**src/rtl/fft_pkg.sv**
```systemverilog
// fft_pkg: shared Q16.16 constants, butterfly state enum and complex sample type
package fft_pkg;
  localparam int Q_W = 32;
  localparam int Q_FRAC = 16;
  localparam logic [Q_W-1:0] ONE_Q16 = 32'h00010000;
  typedef enum logic [2:0] {IDLE, HALF, CALC, OUT_A, OUT_B} state_t;
  typedef struct packed {
    logic [Q_W-1:0] re;
    logic [Q_W-1:0] im;
  } complex_q16;
endpackage

```
**src/rtl/cmul_conj_q16.sv**
```systemverilog
// cmul_conj_q16: combinational d*conj(w) for a 33-bit difference and Q16.16 twiddle, floor-truncated to Q16.16
module cmul_conj_q16
  import fft_pkg::*;
(
  input  logic signed [Q_W:0]   d_re,
  input  logic signed [Q_W:0]   d_im,
  input  logic        [Q_W-1:0] w_re,
  input  logic        [Q_W-1:0] w_im,
  output complex_q16            y
);
  localparam int PW = Q_W + Q_FRAC;
  logic signed [PW-1:0] wr, wi, p_re, p_im;
  logic [Q_FRAC-1:0] unused_re, unused_im;
  assign wr = PW'($signed(w_re));
  assign wi = PW'($signed(w_im));
  // only bits [47:0] of the products survive truncation, so 48-bit arithmetic is exact here
  assign p_re = PW'(d_re) * wr + PW'(d_im) * wi;
  assign p_im = PW'(d_im) * wr - PW'(d_re) * wi;
  assign {y.re, unused_re} = p_re;
  assign {y.im, unused_im} = p_im;
endmodule

```
**src/rtl/ifft_butterfly_2_point_seq.sv**
```systemverilog
// ifft_butterfly_2_point_seq: serial 2-point inverse butterfly a=x0+x1, b=(x0-x1)*conj(W); IFFT_SCALE_EN halves both results
module ifft_butterfly_2_point_seq
  import fft_pkg::*;
#(
  parameter logic [Q_W-1:0] W_REAL = ONE_Q16,
  parameter logic [Q_W-1:0] W_IMAG = 32'h00000000
) (
  input  logic           clk,
  input  logic           rst,
  input  logic           in_valid,
  output logic           in_ready,
  input  logic           in_first,
  input  logic [Q_W-1:0] in_real,
  input  logic [Q_W-1:0] in_imag,
  output logic           out_valid,
  input  logic           out_ready,
  output logic [Q_W-1:0] out_real,
  output logic [Q_W-1:0] out_imag,
  output logic           out_index,
  output logic [15:0]    drop_cnt
);
  localparam int SW = Q_W + 1;
  state_t state_q, state_d;
  complex_q16 x0_q, x0_d, x1_q, x1_d, a_q, a_d, b_q, b_d, out_q, out_d;
  complex_q16 a_calc, b_calc, prod;
  logic live_q, out_valid_q, out_valid_d, out_index_q, out_index_d;
  logic [15:0] drop_q, drop_d;
  logic in_fire, out_fire;
  logic signed [SW-1:0] s_re, s_im, d_re, d_im;
  assign in_ready = live_q && (state_q == IDLE || state_q == HALF);
  assign in_fire = in_valid && in_ready;
  assign out_fire = out_valid_q && out_ready;
  assign out_valid = out_valid_q;
  assign out_index = out_index_q;
  assign out_real = out_q.re;
  assign out_imag = out_q.im;
  assign drop_cnt = drop_q;
  assign s_re = SW'($signed(x0_q.re)) + SW'($signed(x1_q.re));
  assign s_im = SW'($signed(x0_q.im)) + SW'($signed(x1_q.im));
  assign d_re = SW'($signed(x0_q.re)) - SW'($signed(x1_q.re));
  assign d_im = SW'($signed(x0_q.im)) - SW'($signed(x1_q.im));
  cmul_conj_q16 u_cmul (
    .d_re(d_re),
    .d_im(d_im),
    .w_re(W_REAL),
    .w_im(W_IMAG),
    .y   (prod)
  );
`ifdef IFFT_SCALE_EN
  logic [3:0] unused_lsb;
  assign unused_lsb = {s_re[0], s_im[0], prod.re[0], prod.im[0]};
  assign a_calc = '{re: s_re[Q_W:1], im: s_im[Q_W:1]};
  assign b_calc = '{re: {prod.re[Q_W-1], prod.re[Q_W-1:1]}, im: {prod.im[Q_W-1], prod.im[Q_W-1:1]}};
`else
  logic [1:0] unused_msb;
  assign unused_msb = {s_re[Q_W], s_im[Q_W]};
  assign a_calc = '{re: s_re[Q_W-1:0], im: s_im[Q_W-1:0]};
  assign b_calc = prod;
`endif
  always_ff @(posedge clk) begin
    if (rst) begin
      state_q <= IDLE;
      live_q <= 1'b0;
      x0_q <= '0;
      x1_q <= '0;
      a_q <= '0;
      b_q <= '0;
      out_q <= '0;
      out_valid_q <= 1'b0;
      out_index_q <= 1'b0;
      drop_q <= '0;
    end else begin
      state_q <= state_d;
      live_q <= 1'b1;
      x0_q <= x0_d;
      x1_q <= x1_d;
      a_q <= a_d;
      b_q <= b_d;
      out_q <= out_d;
      out_valid_q <= out_valid_d;
      out_index_q <= out_index_d;
      drop_q <= drop_d;
    end
  end
  always_comb begin
    state_d = state_q;
    unique case (state_q)
      IDLE:    if (in_fire && in_first) state_d = HALF;
      HALF:    if (in_fire && !in_first) state_d = CALC;
      CALC:    state_d = OUT_A;
      OUT_A:   if (out_fire) state_d = OUT_B;
      OUT_B:   if (out_fire) state_d = IDLE;
      default: state_d = IDLE;
    endcase
  end
  // OUT_A spends its first cycle loading a into the output register, so a appears two edges after x1
  always_comb begin
    x0_d = (in_fire && in_first) ? complex_q16'({in_real, in_imag}) : x0_q;
    x1_d = (in_fire && !in_first && state_q == HALF) ? complex_q16'({in_real, in_imag}) : x1_q;
    drop_d = (in_fire && in_first && state_q == HALF && drop_q != 16'hFFFF) ? drop_q + 16'd1 : drop_q;
    a_d = (state_q == CALC) ? a_calc : a_q;
    b_d = (state_q == CALC) ? b_calc : b_q;
    out_valid_d = (state_q == OUT_A) || (state_q == OUT_B && !out_ready);
    out_d = (state_q == OUT_A && !out_valid_q) ? a_q :
            (state_q == OUT_A && out_fire) ? b_q :
            (state_q == OUT_B && out_fire) ? '0 : out_q;
    out_index_d = (state_q == OUT_A && out_fire) ? 1'b1 :
                  (state_q == OUT_B && out_fire) ? 1'b0 : out_index_q;
  end
endmodule

```
**config.mk**
```make
export PLATFORM = asap7
export DESIGN_NAME = ifft_butterfly_2_point_seq
export DESIGN_NICKNAME = d
export VERILOG_FILES = /design/src/rtl/fft_pkg.sv /design/src/rtl/cmul_conj_q16.sv /design/src/rtl/ifft_butterfly_2_point_seq.sv
export SDC_FILE = /design/constraint.sdc
export NUM_CORES = 1
export LEC_CHECK = 0
export BUFFER_PORTS_ARGS = -buffer_cell BUFx3_ASAP7_75t_R
export CORE_MARGIN = 1
export CORE_UTILIZATION = 36
export CORNER = BC
export CTS_CLUSTER_DIAMETER = 5
export DETAILED_ROUTE_END_ITERATION = 6
export GPL_TIMING_DRIVEN = 0
export PLACE_DENSITY = 0.62
export SYNTH_ARGS = -nofsm -noshare
export SYNTH_HDL_FRONTEND = slang
export SYNTH_HIERARCHICAL = 1
export SYNTH_MINIMUM_KEEP_SIZE = 0
export SYNTH_SLANG_ARGS = --single-unit
export TNS_END_PERCENT = 50
```
**constraint.sdc**
```tcl
# times in ps, capacitances in fF
create_clock -name clk -period 2320 [get_ports clk]
set_input_delay 464 -clock clk [delete_from_list [all_inputs] [get_ports clk]]
set_output_delay 464 -clock clk [all_outputs]
set_load 10 [all_outputs]
```
==> results of run 1 <==
[flip-flops by register name, summed over array words and instances (netlist names)]
signal,cells
a_q,64
b_q,64
x0_q,64
x1_q,64
out_imag,32
out_real,32
drop_cnt,16
state_q,3
live_q,1
out_index,1
out_valid,1
[cell families (layout without fill, tap and decap cells)]
kind of cell / after synthesis / in the layout / synth area share, %
buffers and inverters: 7435 / 7634 / 18.33
and+or+nand+nor: 5092 / 5092 / 22.97
AOI/OAI and AO/OA: 1076 / 1076 / 6.385
DFF: 342 / 342 / 5.120
other: 2 / 200 / 0.004491
adders and majority gates: 3726 / 3726 / 38.08
xor gates and xnor gates: 1105 / 1105 / 9.114
[cells in the final DEF, fill, tap and decap left out, drive strengths merged, types with 12 or more instances in the layout]
| master | synthesis | routed |
|---|---|---|
| OA22 | 15 | 15 |
| INV | 6389 | 6393 |
| OAI21 | 42 | 42 |
| DFFHQN | 342 | 342 |
| XNOR2 | 785 | 785 |
| XOR2 | 320 | 320 |
| OA211 | 317 | 317 |
| OAI22 | 12 | 12 |
| OR4 | 35 | 35 |
| FA | 3468 | 3468 |
| NOR2 | 271 | 271 |
| MAJ | 258 | 258 |
| AND4 | 24 | 24 |
| AO221 | 29 | 29 |
| AND3 | 231 | 231 |
| OR3 | 96 | 96 |
| NAND2 | 1423 | 1423 |
| AO22 | 31 | 31 |
| CKINVDC | 0 | 15 |
| OA222 | 64 | 64 |
| AOI21 | 77 | 77 |
| AND2 | 2746 | 2746 |
| AO21 | 268 | 268 |
| TIELO | 1 | 198 |
| AO32 | 29 | 29 |
| OA21 | 156 | 156 |
| OR2 | 248 | 248 |
| BUF | 1046 | 1226 |
[worst paths after layout]
kind,start,endpoint,slack [ps],depth (start not counted)
worst max-delay path,x1_q[1],b_q[31],1139,40
worst min-delay path,a_q[51],a_q[51],37,1
worst max register to register,x1_q[1],b_q[31],1139,40
worst min register to register,a_q[51],a_q[51],37,1
[cell type report]
cell class | count | area, um2 | share of cell area, %
tie | 200 | 8.748 | 0.4348
sequential | 342 | 99.73 | 4.956
buffer | 1046 | 77.54 | 3.854
timing repair buffer | 150 | 13.12 | 0.6522
tap | 818 | 23.85 | 1.186
clock inverter | 19 | 6.488 | 0.3225
inverter | 6389 | 279.5 | 13.89
clock buffer | 30 | 12.04 | 0.5985
multi-input combinational | 11000 | 1491 | 74.11
[routing by layer]
| metal | GRT usage, % | share of wire (%) |
|---|---|---|
| M2 | 30.90 | 24 |
| M3 | 30.48 | 44 |
| M4 | 12.58 | 23 |
| M5 | 7.643 | 8.4 |
| M6 | 0.3594 | 0.89 |
| M7 | 0 | 0.028 |
[metrics by stage]
step                hold WS, ps  utilization (%)  instance area (um2)  setup WS [ps]
CTS                       36.48            37.28                 2012           1160
detailed placement        36.23            36.93                 1994           1162
global placement          36.13            36.93                 1994           1160
global route              36.58            37.28                 2012           1128
finish                    36.69            37.28                 2012           1139
floorplan                 34.27                -                 1957           1373
==> impl_results.md, run 1 <==
* Max Freq at 846.5 MHz
* Slowest library cell on the worst path: FAx1
* CP startpoint kind: register
* Inst Count DP at between 15000 and 20000
* Layout fillers at 27510
* Yosys warning total at 33
* M4 WL at 18.00 mm
* Clock-pin slew on the worst setup and hold paths at between 15 and 20 ps
* Area delta synth->final at 3.294%
* Fin. max-slew vios at 0
* CP Buf/Inv Count at 12
* Critical path's top delay family: adder cells
* Vias per cell at 7.877
* Die extent in x at approximately 76 um
* Cell variety after synth at 49
* CP Class: reg2reg
* Clk buf depth at 3
* Crit path max fanout at 10
* CP peak stage delay at 79 ps
* Die area at roughly 5700 um2
* Mapped cell area at 1948 um2
* Clk_skew at 9.184 ps
* DIE HEIGHT at 75.56 um
* Worst-Skew Late Latency at 71 ps
* ANT cells at 0
* Initial Util at 36.09%
* Largest net degree at the start of global routing at 30
* Number of global-route vias before repair at 137900
* Top post-synthesis cells by area: FAx1 36%, INVx1 14%, AND2x2 12%
* TNS Setup at 0 ps
* Post-cts sizing count at 0
* WP data required at 2380 ps
* Post-Synthesis Cells at 18780
* I/O pins at around 150
* Fin cells at 19990
* Synthesized flop and latch total at 342
* Most used DFF post-synth: DFFHQNx1
* GRT Overall Usage at 16.46%
* Nets@finish at 22690
* First-pass GRT wire length at 106.1 mm
* Max cap viols at 0
* Worst Tran Pin Value at 156.7 ps
* Total CTS buffers at 27
* Count of final hold-check violations at 0
* Routed Antenna Nets at 0
* Status: finished clean
* Most numerous cell in the Yosys netlist: INVx1
* RSZ-0062 raised after global routing: no
* Wirelength per Cell at between 3 and 4 um
* Leading area contributor after synthesis: FAx1
* IO Port Bufs at 150
* Pre-antenna DRT Iters at 7
* Total grt overflow at 0
* DP Wirelength at 68.00 mm
* Core Area at 5397 um2
* Fin crit share at 50.92%
* Syn avg cell area at 0.1037 um2
* Hold-fix buffers, CTS at 0
* DRC errors left at 0
* Proportion of layout cells with a drive suffix above 1 at between 30% and 40%
* Setup crit end kind: register
* Asr flop ratio synth at 0%
* Final setup vio count at 0
* Period minus WS final at 1181 ps
* TritonCTS clock tree: done
* Sum of routed wire length over all layers at 79.48 mm
* Register area share after synthesis at 5.120%
* TritonCTS Sinks at 342
* Commonest cells post-synth: 6386 x INVx1, 3468 x FAx1, 2745 x AND2x2, 1423 x NAND2x1, 1016 x BUFx2
* Worst slew margin at between 50 and 60%
* Arr. time, crit path at 1242 ps
* Gpl congestion at roughly 0.80
* Initial DRC count at ~4400
* Postcts setup bufs at 0
* WL M2 at 19.33 mm
* Cell Rows at 272
* Root Driver: BUFx16f
* CTS H-tree depth at 1
* Via count at 157500
* Top-area cell type share of the netlist area at a little over a third
* M3 WL at 34.71 mm
* Hold Path Class: reg2reg
Power of run 1 is left out: the tool's default activity adds up to more than one toggle a clock period on the data nets, which glitch-free logic cannot reach.
==> run 2, diff against run 1 <==
--- a/config.mk
+++ b/config.mk
@@ -12,7 +12,7 @@
 export CTS_CLUSTER_DIAMETER = 5
 export DETAILED_ROUTE_END_ITERATION = 6
 export GPL_TIMING_DRIVEN = 0
-export PLACE_DENSITY = 0.62
+export PLACE_DENSITY = 0.64
 export SYNTH_ARGS = -nofsm -noshare
 export SYNTH_HDL_FRONTEND = slang
 export SYNTH_HIERARCHICAL = 1
==> constraint.sdc (replaced) <==
# times in ps, capacitances in fF
create_clock -name clk -period 1050 [get_ports clk]
set_input_delay 210 -clock clk [delete_from_list [all_inputs] [get_ports clk]]
set_output_delay 210 -clock clk [all_outputs]
set_load 10 [all_outputs]
==> impl_results.md, run 2 (synthesized netlist as in run 1, its figures left out) <==
* Inst Count DP at 19940 (unchanged)
* Max Freq at 954.1 MHz (+13%)
* Clk buf depth at 3 (unchanged)
* M4 WL at 18.16 mm (+0.89%)
* CP peak stage delay at 80 ps (about the same)
* Crit path max fanout at 10 (unchanged)
* ANT cells at 0 (unchanged)
* Fin. max-slew vios at 0 (unchanged)
* Hold Path Class: reg2reg
* Total grt overflow at 0 (unchanged)
* Wirelength per Cell at 3.955 um (-0.51%)
* Sum of routed wire length over all layers at 79.29 mm (-0.24%)
* Status: finished clean
* Hold-fix buffers, CTS at 0 (unchanged)
* Die extent in x at 75.56 um (unchanged)
* Die area at 5709 um2 (unchanged)
* Largest net degree at the start of global routing at 28 (-6.7%)
* DP Wirelength at 67.18 mm (-1.2%)
* Gpl congestion at 0.8003 (+0.64%)
* Count of final hold-check violations at 0 (unchanged)
* Layout fillers at 27080 (-1.6%)
* Hold WS at 36.31 ps (-0.3816 ps)
* WP data required at 1107 ps (-1273 ps)
* Clk_skew at 10.21 ps (+1.025 ps)
* RR Endpoint: b_q[28]
* CP Class: reg2reg
* Critical path's top delay family: adder cells
* Initial DRC count at 4589 (+4.9%)
* IO Port Bufs at 150 (unchanged)
* M3 WL at 34.64 mm (-0.20%)
* Fin crit share at 99.82% (+49 points)
* Initial Util at 36.09% (unchanged)
* WL M2 at 18.44 mm (-4.6%)
* CP Launch Point: x0_q[4]
* Worst-Skew Late Latency at 71 ps (about the same)
* Nets@finish at 22750 (+0.25%)
* GRT Overall Usage at 16.30% (-0.16 points)
* I/O pins at 152 (unchanged)
* Core Area at 5397 um2 (unchanged)
* Period minus WS final at 1048 ps (-133.2 ps)
* TritonCTS clock tree: done
* Worst setup path end: b_q[28]
* Number of global-route vias before repair at 138800 (+0.66%)
* Setup crit end kind: register
* Footprint of the multi-input gates at 1494 um2 (+0.20%)
* Slowest library cell on the worst path: FAx1
* DIE HEIGHT at 75.56 um (unchanged)
* Pre-antenna DRT Iters at 7 (unchanged)
* TritonCTS Sinks at 342 (unchanged)
* DRC errors left at 0 (unchanged)
* CP Buf/Inv Count at 10 (-2)
* FF-to-FF path depth at 38 (-5.0%)
* Arr. time, crit path at 1105 ps (-137 ps)
* CP startpoint kind: register
* Worst slew margin at 24.98% (-26 points)
* Final setup vio count at 0 (unchanged)
* Max cap viols at 0 (unchanged)
* CP dominant cell by count: FAx1
* Final Core Density at 37.37% (+0.088 points)
* Proportion of layout cells with a drive suffix above 1 at 32.34% (+0.21 points)
* CTS H-tree depth at 1 (unchanged)
* Via count at 158500 (+0.62%)
* Register area at 99.77 um2 (about the same)
* R2R Setup Slk at 2 ps (-1137 ps)
* CP Depth at 38 (-5.0%)
* Worst Tran Pin Value at 240.0 ps (+83.36 ps)
* Reg-to-Reg Start: x0_q[4]
* Root Driver: BUFx16f
* Total CTS buffers at 25 (-7.4%)
* Area delta synth->final at 3.538%
* Commonest non-fill, non-tap cell in the layout: INVx1
* Vias per cell at 7.904 (+0.35%)
* Clock-pin slew on the worst setup and hold paths at 16 ps (about the same)
* Cell Rows at 272 (unchanged)
* Most frequent cells in the layout: 6383 x INVx1, 3468 x FAx1, 2736 x AND2x2, 1421 x NAND2x1, 975 x BUFx2
* First-pass GRT wire length at 105.4 mm (-0.73%)
* Fin cells at 20050 (+0.28%)
* Routed Antenna Nets at 0 (unchanged)
==> run 2: cell count changes in the layout (fill, tap and decap cells not counted), sizes merged <==
cell	delta
BUF	+45
XOR2	+8
CKINVDC	-7
INV	+5
XNOR2	+4
==> run 2: worst register-to-register path: cells and delay by family, from the launching register on <==
family / cells / stage delay, ps
fa+ha+maj: 14 / 420
flops: 1 / 51
buf+inv: 10 / 193
simple gates: 2 / 50
compound gates: 9 / 232
xor+xnor: 3 / 89
==> run 2: final cells by class <==
class	count	area share, %
Buffer	1006	3.702
Clock inverter	17	0.2292
Timing Repair Buffer	237	1.031
Tie cell	200	0.4338
Sequential cell	342	4.947
Multi-Input combinational cell	11010	74.08
Clock buffer	28	0.5379
Inverter	6389	13.86
Tap cell	818	1.183
==> run 2: timing repair <==
| action | in CTS | in global routing |
|---|---|---|
| pin swaps | 28 | 71 |
| setup buffers | 43 | 44 |
| gates resized for setup | 3 | 25 |
| gates cloned | 2 | 10 |
| endpoints found under the setup margin | 13 | 7 |
==> run 2: stage by stage <==
step	setup TNS (ps)	area (um2)	setup WS, ps
6_report	0	2017	1.844
5_1_grt	-0.6228	2017	-0.6228
4_1_cts	0	2012	1.151
3_5_place_dp	-465.4	1994	-87.52
3_3_place_gp	-418.7	1994	-87.18
2_1_floorplan	0	1957	102.7
==> run 2: layer usage <==
layer  part of all wire (%)  global-route usage, %
M2                       23                  29.87
M3                       44                  30.39
M4                       23                  12.59
M5                      8.9                  7.637
M6                      1.2                 0.7533
M7                    0.077                0.07480
==> run 2: worst min path at each step <==
stage,startpoint,to,slack [ps],cells after the start
floorplan,a_q[49],a_q[49],34,1
global placement,a_q[17],a_q[17],36,1
detailed placement,a_q[49],a_q[49],36,1
CTS,a_q[49],a_q[49],37,1
global route,a_q[17],a_q[17],37,1
finish,a_q[49],a_q[49],36,1
Power of run 2 is left out for the same reason.
